<file path="src/rtl/ccff_pkg.sv">
// ccff_pkg: shared FSM states, CRC-16-CCITT constants and bit-serial CRC step
package ccff_pkg;
    typedef enum logic [1:0] {IDLE, LOAD, VERIFY, DONE} state_t;
    localparam logic [15:0] CRC_POLY = 16'h1021;
    localparam logic [15:0] CRC_INIT = 16'hFFFF;
    function automatic logic [15:0] crc16_bit(input logic [15:0] crc, input logic b);
        return {crc[14:0], 1'b0} ^ ((crc[15] ^ b) ? CRC_POLY : 16'h0000);
    endfunction
endpackage

</file>
<file path="src/rtl/ccff_crc16.sv">
// ccff_crc16: bit-serial CRC-16-CCITT register with synchronous clear
module ccff_crc16
    import ccff_pkg::*;
(
    input  logic        prog_clk,
    input  logic        prog_reset_n,
    input  logic        clr,
    input  logic        en,
    input  logic        din,
    output logic [15:0] crc
);
    always_ff @(posedge prog_clk or negedge prog_reset_n)
        if (!prog_reset_n) crc <= CRC_INIT;
        else if (clr) crc <= CRC_INIT;
        else if (en) crc <= crc16_bit(crc, din);
endmodule

</file>
<file path="src/rtl/ccff_loader.sv">
// ccff_loader: streams bitstream words MSB-first into a config chain, with optional CRC verify pass
module ccff_loader
    import ccff_pkg::*;
#(
    parameter int CHAIN_LEN = 8,
    parameter int WORD_W    = 8
) (
    input  logic              prog_clk,
    input  logic              prog_reset_n,
    input  logic              start,
    input  logic              verify_en,
    input  logic [WORD_W-1:0] in_data,
    input  logic              in_valid,
    output logic              in_ready,
    output logic              ccff_head,
    input  logic              ccff_tail,
    output logic              shift_en,
    output logic              busy,
    output logic              done,
    output logic              pass
);
    localparam int CNT_W = $clog2(CHAIN_LEN + 1);
    localparam int BUF_W = $clog2(WORD_W + 1);
    state_t             state, state_nx;
    logic               first, ver_q, pass_q, last_shift, go;
    logic [WORD_W-1:0]  buf_q;
    logic [BUF_W-1:0]   buf_cnt;
    logic [CNT_W-1:0]   req_cnt, sh_cnt;
    logic [15:0]        crc_wr, crc_rb;
    int                 take;
    always_ff @(posedge prog_clk or negedge prog_reset_n)
        if (!prog_reset_n) state <= IDLE;
        else state <= state_nx;
    always_comb begin
        go         = state == IDLE && start;
        last_shift = shift_en && sh_cnt == CNT_W'(CHAIN_LEN - 1);
        state_nx   = state == IDLE   ? (start ? LOAD : IDLE) :
                     state == LOAD   ? (last_shift ? (ver_q ? VERIFY : DONE) : LOAD) :
                     state == VERIFY ? (last_shift ? DONE : VERIFY) : IDLE;
        take       = CHAIN_LEN - int'(req_cnt) > WORD_W ? WORD_W : CHAIN_LEN - int'(req_cnt);
    end
    always_comb begin
        busy      = state == LOAD || state == VERIFY;
        shift_en  = state == LOAD ? buf_cnt != '0 : state == VERIFY;
        ccff_head = state == LOAD ? (buf_cnt != '0 && buf_q[WORD_W-1]) : (state == VERIFY && ccff_tail);
        // one dead cycle after start; a word may land while its predecessor's last bit leaves
        in_ready  = state == LOAD && !first && int'(req_cnt) < CHAIN_LEN && buf_cnt <= BUF_W'(1);
        done      = state == DONE;
        pass      = state == DONE ? (!ver_q || crc_rb == crc_wr) : pass_q;
    end
    always_ff @(posedge prog_clk or negedge prog_reset_n)
        if (!prog_reset_n) begin
            first   <= 1'b0;
            ver_q   <= 1'b0;
            pass_q  <= 1'b0;
            buf_q   <= '0;
            buf_cnt <= '0;
            req_cnt <= '0;
            sh_cnt  <= '0;
        end else begin
            first <= go;
            if (go) begin
                ver_q   <= verify_en;
                pass_q  <= 1'b0;
                buf_cnt <= '0;
                req_cnt <= '0;
                sh_cnt  <= '0;
            end else begin
                if (in_valid && in_ready) begin
                    buf_q   <= in_data;
                    buf_cnt <= BUF_W'(take);
                    req_cnt <= req_cnt + CNT_W'(take);
                end else if (state == LOAD && shift_en) begin
                    buf_q   <= buf_q << 1;
                    buf_cnt <= buf_cnt - BUF_W'(1);
                end
                sh_cnt <= last_shift ? '0 : shift_en ? sh_cnt + CNT_W'(1) : sh_cnt;
                if (state == DONE) pass_q <= pass;
            end
        end
    ccff_crc16 u_crc_wr (
        .prog_clk(prog_clk), .prog_reset_n(prog_reset_n), .clr(go),
        .en(state == LOAD && shift_en), .din(ccff_head), .crc(crc_wr)
    );
    ccff_crc16 u_crc_rb (
        .prog_clk(prog_clk), .prog_reset_n(prog_reset_n), .clr(go),
        .en(state == VERIFY), .din(ccff_tail), .crc(crc_rb)
    );
endmodule
</file>
<file path="config.mk">
export PLATFORM = ihp-sg13g2
export DESIGN_NAME = ccff_loader
export DESIGN_NICKNAME = d
export VERILOG_FILES = /design/src/rtl/ccff_pkg.sv /design/src/rtl/ccff_crc16.sv /design/src/rtl/ccff_loader.sv
export SDC_FILE = /design/constraint.sdc
export NUM_CORES = 1
export LEC_CHECK = 0
export BUFFER_PORTS_ARGS = -buffer_cell sg13g2_buf_2
export CORE_MARGIN = 20
export CORE_UTILIZATION = 59
export CTS_CLUSTER_SIZE = 6
export DETAILED_ROUTE_END_ITERATION = 8
export PLACE_DENSITY = 0.78
export SETUP_SLACK_MARGIN = 0.5
export SYNTH_ARGS = -nofsm -noshare
export SYNTH_HDL_FRONTEND = slang
export SYNTH_SLANG_ARGS = --single-unit
export TNS_END_PERCENT = 100
</file>
<file path="constraint.sdc">
create_clock -name prog_clk -period 1.4 [get_ports prog_clk]
set_input_delay 0 -clock prog_clk [delete_from_list [all_inputs] [get_ports prog_clk]]
set_output_delay 0 -clock prog_clk [all_outputs]
set_load 0.02 [all_outputs]
</file>
* Word-level counts from Yosys, hierarchy flattened *
Cells that the tools add are included.

cells by class
  order comparisons = 3
  equality and inequality tests = 5
  bitwise logic cells = 5
  mux-type cells = 29
  reductions and logical operators = 23
  $add $sub $neg = 4

operators with widths
  operator                                                                           count
  16-bit two-way mux                                                                 4
  4-bit two-way mux                                                                  9
  16-bit XOR                                                                         2
  13-bit two-way mux                                                                 2
  16-bit equality test                                                               1
  8-bit two-way mux                                                                  2
  2-bit nonzero test                                                                 5
  1-bit logical AND                                                                  9
  1-bit two-way mux                                                                  8
  2-bit two-way mux                                                                  4
  3-bit nonzero test                                                                 2
  5-bit greater-than comparator (second input constant)                              1
  4-bit by 4-bit subtractor with 5-bit output (first input constant)                 1
  4-bit by 1-bit adder with 4-bit output (second input constant)                     1
  4-bit adder                                                                        1
  2-bit equality test (second input constant)                                        2
  4-bit by 3-bit equality test with 1-bit output (second input constant)             1
  4-bit by 1-bit less-or-equal comparator with 1-bit output (second input constant)  1
  4-bit < comparator (second input constant)                                         1
  4-bit nonzero test                                                                 1
  4-bit by 1-bit subtractor with 4-bit output (second input constant)                1
  2-bit by 1-bit equality test with 1-bit output (second input constant)             1
  1-bit zero test                                                                    2
  2-bit zero test                                                                    1
  4 further kinds                                                                    6

word-level totals
  bits of input ports = 14
  output and inout port bits = 6
  flip-flop bits (word level) = 57

* Logic depth before layout (Yosys ltp) *
Gate-level depths: netlist (run 1).

  word-level depth = 8
  mapped depth = 6

* Modules after synthesis *
A second synthesis (run 1) with hierarchy kept.

unflattened totals
  cell total of the unflattened synthesis = 291
  area total of the unflattened synthesis = 4944.1 sq um

by module, submodules not included
  module       area an instance (sq um)  instances  sequential area each (sq um)  cells an instance
  ccff_crc16   1346.3                    2          783.8                         85
  ccff_loader  2251.6                    1          1077.8                        121

* Worst setup path before layout (run 1) *
Ideal clock, no wire load.

  kind = register -> register
  from = reg state[1]
  to = reg buf_q[1]
  arrival time = 885 ps
  setup time = 122 ps
  slack = 393 ps
  buffers on the path = 0
  cell stages (with the launch flop) = 5
  cell sequence = dfrbpq_1 nand2b_2 nor2_2 mux2_1 mux2_1

between the ends
  longest elaborated chain between the ends = 7
  elaborated cells on any way between the ends = 14

ends and longest elaborated chain
  what                                            line                                                     RTL
  start, declared                                 ccff_loader.sv:24                                        state_t state, state_nx;
  start signal, assigned                          ccff_loader.sv:33                                        else state <= state_nx;
  2-bit by 1-bit equality test with 1-bit output  ccff_loader.sv:44, ccff_loader.sv:47, ccff_loader.sv:73
  1-bit logical AND (3 in series)                 ccff_loader.sv:47                                        in_ready = state == LOAD && !first && int'(req_cnt) < CHAIN_LEN && buf_cnt <= BUF_W'(1);
  1-bit logical AND                               ccff_loader.sv:69                                        if (in_valid && in_ready) begin
  2-bit nonzero test (no source line)             -
  2-bit AND reduction (no source line)            -
  end signal, assigned                            ccff_loader.sv:70                                        buf_q <= in_data;
  end signal, assigned                            ccff_loader.sv:74                                        buf_q <= buf_q << 1;
  end, declared                                   ccff_loader.sv:26                                        logic [WORD_W-1:0] buf_q;

Several ways; a longest one is shown, not always the timed one.
A chain may end at the register's enable or synchronous reset.

* Worst setup path in the final report (run 1) *
  from = reg u_crc_wr.crc[11]
  to = out pass

between the ends
  longest elaborated chain between the ends = 3

ends and longest elaborated chain
  what                    line               RTL
  start, declared         ccff_crc16.sv:10   output logic [15:0] crc
  start signal, assigned  ccff_crc16.sv:15   else if (en) crc <= crc16_bit(crc, din);
  16-bit equality test    ccff_loader.sv:49  pass = state == DONE ? (!ver_q || crc_rb == crc_wr) : pass_q;
  1-bit logical OR        ccff_loader.sv:49
  1-bit two-way mux       ccff_loader.sv:49
  end, declared           ccff_loader.sv:20  output logic pass

Every way passes these cells.

==> run summary, run 1 <==
status: finished, final reports clean
area grow syn2layout: 34.0%
Crit. End Element: output port
initial antenna violation count: 0
ANT cells: 0
core area: 7800 µm²
maximum vdd drop: 0.00335 V
placer congestion estimate: 0.494
GR Metal3 Demand/Resource: 9.37%
placed insts: 310
WL Metal3: 3.49 mm
Post-synth top cells: 54 x dfrbpq_1, 41 x o21ai_1, 38 x nand3_1, 37 x inv_1
relative slew slack: 91.5%
Power Internal: 2.28 mW
GRT Residual Overflow: 0
TNS Setup: 0 ns
CTS buffer count: 9
Net Sw Frac: 14.3%
post-DP HPWL: 5.55 mm
Synth Instances: 271
maximum clock path buffer count: 2
Non-Filler Instances: 388
Global Route Usage Sum: 7.19%
iteration count of the initial detailed-routing pass: 4
Worst Skew: 0.00831 ns
row cnt: 23
Final Max Slew Viols: 0
WL Metal4: 912 µm
Reg2Reg Launch Point: u_crc_wr.crc[11]$_DFFE_PN1P_
clock slew at reported path FFs: 0.05 ns
Seq/Total Area, Yosys: 55.1%
Ports: 20
Post-Layout Inst Area: 6440 µm²
Routed WL per cell: 25.9 µm
HP Class: in -> reg
Mapped Area: 4800 µm²
Worst Hold Launch: ccff_tail
pin count of the biggest net entering global routing: 9
first-pass GRT wire length: 13.9 mm
placed cell areas: 5120 µm²
CP required: 1.40 ns
Synthesized Nets: 285
WP data arrival: 1.21 ns
combinational power share: 2.5%
critical path peak fanout: 3
via count: 2488
max-fanout violation count: 0
Flop pwr share: 74.0%
Peak Freq: 826 MHz
CTS root buf: buf_4
Metal2 wire length: 5.63 mm
Final period util: 86.5%
Die Area: 17000 µm²
Pleak: 154 nW
PD cells: 412 nW/µm²
kind of critical path: reg -> out
antenna-violating nets left: 0
number of vias per cell: 6.41
max cap viols: 0
H-tree Lvls: 3
Top Usage Layer GRT: Metal2
starting density of the core: 61.6%
Clock Latency Late Sink: 0.24 ns
Clock power frac: 23.5%
die width: 130 µm
RSZ-0062 raised after global routing: yes
PortBufs: 19
Yosys top cell area share: 55.1%
Top FF cell, synth: dfrbpq_1
Worst-Margin Slew: 0.212 ns
Clock Sinks: 54
#FFs+latches synth: 54
Global Route Metal2 Usage: 20.7%
most frequent cell after synthesis: dfrbpq_1
Setup Viol. Count Final: 0
final core occ: 82.5%
area leader, netlist: dfrbpq_1
GRT Metal4 Usage: 0.248%
CP Launch Point: u_crc_wr.crc[11]$_DFFE_PN1P_
DRC: 0
share of layout cells above drive strength 1: 28.4%
final WL: 10.0 mm
Startpoint Class: flip-flop
vias in the first global route: 2220
Final Hold Viols: 0
Area contributors post-synth: dfrbpq_1 55%, o21ai_1 7.7%, nand3_1 7.2%, mux2_1 6.0%, xor2_1 4.8%
Tot Pwr: 2.66 mW
Final min period: 1.21 ns
final-stage net count: 397
Yosys cell types: 32
YS warnings: 1
synthesized area per cell: 17.7 µm²
initial DRC count: 218
TritonCTS clock tree: done
Net Switching: 378 µW
Die Y: 130 µm
TAP cells: 0
-- worst max-delay path, cell delays in order (launching register included) --
cell and delay [ns]:
dfrbpq_2 0.21, xor2_1 0.12, nor4_2 0.19, nand4_1 0.15, buf_2 0.12, a21oi_2 0.08
buf_8 0.09
-- power groups by stage --
stage	combinational [mW]	sequential (mW)	clock (mW)
3_5_place_dp	0.0461	1.99	0
5_1_grt	0.0721	1.96	0.689
3_3_place_gp	0.0449	1.99	0
2_1_floorplan	0.00773	1.99	0
4_1_cts	0.0654	1.96	0.626
6_report	0.0674	1.96	0.624
-- placed cells by master (no fill, tap or decap), drive strengths merged --
| cell | count |
|---|---|
| xnor2 | 4 |
| a21o | 2 |
| mux2 | 16 |
| and2 | 2 |
| or4 | 1 |
| nand4 | 5 |
| xor2 | 16 |
| nand3b | 2 |
| buf | 116 |
| dfrbpq | 54 |
| nor2 | 5 |
| or3 | 1 |
| nor4 | 8 |
| a22oi | 1 |
| nand3 | 38 |
| a21oi | 5 |
| a221oi | 1 |
| nand2 | 8 |
| inv | 39 |
| nor3 | 4 |
| nand2b | 2 |
| nor2b | 4 |
| and3 | 2 |
| dlygate4sd3 | 11 |
| o21ai | 41 |
-- metal layers --
metal   vias up  part of all wire, %
Metal1     1203                    -
Metal3      150                   35
Metal4        4                  9.1
Metal2     1131                   56
Metal5        -                 0.11
-- worst paths after layout --
kind	slack [ns]	to	depth (start not counted)
min in group asynchronous	0.34	sh_cnt[2]$_DFFE_PN0P_	2
min reg2reg	0.29	sh_cnt[3]$_DFFE_PN0P_	2
max in group asynchronous	0.56	u_crc_rb.crc[6]$_DFFE_PN1P_	4
max	0.19	pass	6
max reg2reg	0.28	pass_q$_DFFE_PN0P_	6
min	0.06	u_crc_rb.crc[0]$_DFFE_PN1P_	3
-- flip-flops by register name (all words and copies together), names as in the netlist --
| name | flops |
|---|---|
| u_crc_rb.crc | 16 |
| u_crc_wr.crc | 16 |
| buf_q | 8 |
| buf_cnt | 4 |
| sh_cnt | 4 |
| state | 2 |
| first | 1 |
| pass_q | 1 |
| req_cnt | 1 |
| ver_q | 1 |
-- cell families after synthesis --
| group | count (synthesis) | share of synthesized area, % |
|---|---|---|
| AOI/OAI and AO/OA | 50 | 9.86 |
| xor gates and xnor gates | 20 | 6.04 |
| buffers and inverters | 49 | 6.23 |
| DFF | 54 | 55.1 |
| muxes | 16 | 6.04 |
| and+or+nand+nor | 82 | 16.8 |
-- area by class of cell --
cell class | count | area [µm²]
clock inverters | 2 | 10.9
multi-input cells | 168 | 1940
fillers | 239 | 1360
flip-flops and latches | 54 | 2690
clock buffers | 14 | 167
repair buffers | 113 | 1430
inverters | 37 | 205
-- through the flow --
step	hold WS, ns	setup WS, ns
after CTS	0.0483	0.271
after global routing	0.0405	0.141
after floorplan	0.0829	0.431
after detailed placement	0.169	0.284
after global placement	0.168	0.309
final	0.0613	0.189
-- timing repair --
| item | CTS | global route |
|---|---|---|
| resized for setup | 68 | 28 |
| hold buffers | 11 | 0 |
| pin swaps | 28 | 16 |
| setup buffers | 37 | 14 |
| setup endpoints to repair | 55 | 51 |
| endpoints found under the hold margin | 15 | 0 |
(Power assumes the default switching activity.)
==> inputs of run 2 (changes only) <==
--- a/config.mk
+++ b/config.mk
@@ -6,7 +6,7 @@
 export NUM_CORES = 1
 export LEC_CHECK = 0
 export BUFFER_PORTS_ARGS = -buffer_cell sg13g2_buf_2
-export CORE_MARGIN = 20
+export CORE_MARGIN = 30
 export CORE_UTILIZATION = 59
 export CTS_CLUSTER_SIZE = 6
 export DETAILED_ROUTE_END_ITERATION = 8
==> run 2 against run 1 <==
Effect of this change: critical path depth is the same; sequential share of layout area decreased by 2.2 points; first-iteration DRC count up 73%; fmax decreased by 0.45%; global-route usage shrank 1.5 points; hold slack better by 0.021 ns; combinational power is 2% lower.
==> run summary, run 2 (synthesis results as in run 1) <==
status: finished, final reports clean
vias in the first global route: 2257 (+1.7%)
clock slew at reported path FFs: 0.06 ns (about the same)
CTS buffer count: 9 (unchanged)
Global Route Usage Sum: 5.68% (-1.5 points)
CTS root buf: buf_4
pin count of the biggest net entering global routing: 9 (unchanged)
CP max stage cell: dfrbpq_2
Worst Skew: 0.0111 ns (+0.00280 ns)
Routed WL per cell: 26.9 µm (+4.1%)
Largest regs: u_crc_rb.crc x16, u_crc_wr.crc x16, buf_q x8
Net Switching: 386 µW (+2.1%)
max-fanout violation count: 0 (unchanged)
H-tree Lvls: 3 (unchanged)
Clock Latency Late Sink: 0.25 ns (about the same)
Clock power frac: 23.8% (+0.3 points)
antenna-violating nets left: 0 (unchanged)
row cnt: 23 (unchanged)
Seq. cell area: 2690 µm² (+0.14%)
post-DP HPWL: 5.80 mm (+4.4%)
# fillers: 204 (-15%)
commonest non-fill, non-tap cell in the layout: buf_1
PortBufs: 19 (unchanged)
CP cell instances: xor2_1 > nor4_2 > nand4_1 > buf_2 > a21oi_2 > buf_8
Net Sw Frac: 14.5% (+0.26 points)
maximum vdd drop: 0.00277 V (-17%)
Ports: 20 (unchanged)
WP data arrival: 1.22 ns (about the same)
die width: 150 µm (+15%)
combinational power share: 2.5% (about the same)
area grow syn2layout: 41.5%
Final period util: 86.9% (+0.39 points)
Peak Freq: 822 MHz (-0.45%)
Setup Viol. Count Final: 0 (unchanged)
Place WS: 0.258 ns (-0.0252 ns)
maximum clock path buffer count: 2 (unchanged)
Die Area: 22600 µm² (+33%)
initial DRC count: 377 (+73%)
Flop pwr share: 73.8% (-0.2 points)
Clock Sinks: 54 (unchanged)
starting density of the core: 61.6% (unchanged)
GRT Residual Overflow: 0 (unchanged)
TAP cells: 0 (unchanged)
placed cell areas: 5130 µm² (+0.11%)
Metal2 wire length: 5.54 mm (-1.7%)
Final Hold Viols: 0 (unchanged)
Final Max Slew Viols: 0 (unchanged)
core area: 7800 µm² (unchanged)
Top Layer Used: Metal5
CP required: 1.40 ns (about the same)
initial antenna violation count: 0 (unchanged)
DRC: 0 (unchanged)
iteration count of the initial detailed-routing pass: 4 (unchanged)
most frequent cells in the layout: 50 x buf_1, 41 x o21ai_1, 38 x nand3_1, 37 x inv_1, 36 x buf_2
critical path peak fanout: 2 (-1)
kind of critical path: reg -> out
Die Y: 150 µm (+15%)
placer congestion estimate: 0.505 (+2.2%)
first-pass GRT wire length: 14.2 mm (+2.5%)
final WL: 10.8 mm (+7.8%)
ANT cells: 0 (unchanged)
area of combinational cells with multiple inputs: 1960 µm² (+0.93%)
RSZ-0062 raised after global routing: yes
Post-Layout Inst Area: 6800 µm² (+5.6%)
HP Class: in -> reg
Pleak: 143 nW (-6.9%)
WL Metal3: 3.99 mm (+14%)
Tot Pwr: 2.66 mW (+0.28%)
Max stage delay on crit path: 0.21 ns (about the same)
number of vias per cell: 6.30 (-1.8%)
Power Internal: 2.28 mW (about the same)
final core occ: 87.1% (+4.6 points)
Crit. End Element: output port
final-stage net count: 411 (+3.5%)
WL Metal4: 1.27 mm (+39%)
via count: 2531 (+1.7%)
PD cells: 392 nW/µm² (-5.0%)
TNS Setup: 0 ns (unchanged)
TritonCTS clock tree: done
relative slew slack: 91.4% (-0.095 points)
share of layout cells above drive strength 1: 32.1% (+3.7 points)
Worst-Margin Slew: 0.215 ns (+0.00238 ns)
Final min period: 1.22 ns (+0.00545 ns)
max cap viols: 0 (unchanged)
Startpoint Class: flip-flop
final setup margin: 0.184 ns (-0.00545 ns)
-- run 2: changes by cell type in the layout (fill, tap and decap cells not counted), moves of 2 or more --
cell	previous run	this run
nor2b_1	3	1
nor2_1	1	3
dfrbpq_2	22	24
nor2b_2	1	3
buf_8	18	29
buf_4	15	11
nor3_2	0	2
buf_2	31	36
nor3_1	4	2
nor2_2	4	2
buf_16	3	5
dfrbpq_1	32	30
-- run 2: worst max-delay path, delay by kind of cell, from the launching register on --
| family | cells | cell delay, ns |
|---|---|---|
| simple gates | 2 | 0.33 |
| compound gates | 1 | 0.09 |
| xor+xnor | 1 | 0.11 |
| flops | 1 | 0.21 |
| buf+inv | 2 | 0.23 |
-- run 2: cell type report --
class | count | area share (%)
inverters | 37 | 3.18
repair buffers | 127 | 25.8
clock buffers | 14 | 2.45
clock inverters | 2 | 0.160
flip-flops and latches | 54 | 39.5
multi-input cells | 168 | 28.8
-- run 2: path summary, 6_finish.rpt --
check | endpoint | cells past startpoint | slack (ns) | start
setup / recovery | pass | 6 | 0.18 | u_crc_wr.crc[12]$_DFFE_PN1P_
hold / removal | u_crc_rb.crc[0]$_DFFE_PN1P_ | 3 | 0.08 | ccff_tail
setup reg to reg | pass_q$_DFFE_PN0P_ | 6 | 0.30 | u_crc_wr.crc[12]$_DFFE_PN1P_
hold reg to reg | sh_cnt[3]$_DFFE_PN0P_ | 2 | 0.30 | sh_cnt[3]$_DFFE_PN0P_
max in group asynchronous | u_crc_wr.crc[14]$_DFFE_PN1P_ | 3 | 0.94 | prog_reset_n
min in group asynchronous | u_crc_rb.crc[13]$_DFFE_PN1P_ | 2 | 0.18 | prog_reset_n
-- run 2: what timing repair did --
action                                  4_1_cts  5_1_grt
endpoints found under the hold margin        11        0
setup buffers                                48       18
hold buffers                                 10        0
pin swaps                                    23       32
gates cloned                                  0        0
resized for setup                            77       49
endpoints found under the setup margin       56       57
-- run 2: metrics by stage --
stage | hold WS [ns] | instances
3_5_place_dp | 0.165 | 310
2_1_floorplan | 0.0829 | 271
6_report | 0.0825 | 402
5_1_grt | 0.0653 | 402
4_1_cts | 0.0584 | 384
3_3_place_gp | 0.165 | 310
-- run 2: power groups by stage --
stage	Combinational [mW]	Clock, mW	Sequential [mW]
after floorplan	0.00773	0	1.99
after global placement	0.0448	0	1.99
after detailed placement	0.0455	0	1.99
after CTS	0.0635	0.627	1.96
after global routing	0.0705	0.687	1.96
final	0.0658	0.633	1.96
-- run 2: routing by layer --
metal,vias up,GRT usage (%)
Metal1,1227,-
Metal2,1138,15.3
Metal3,162,8.21
Metal4,4,0.0616
Metal5,-,0
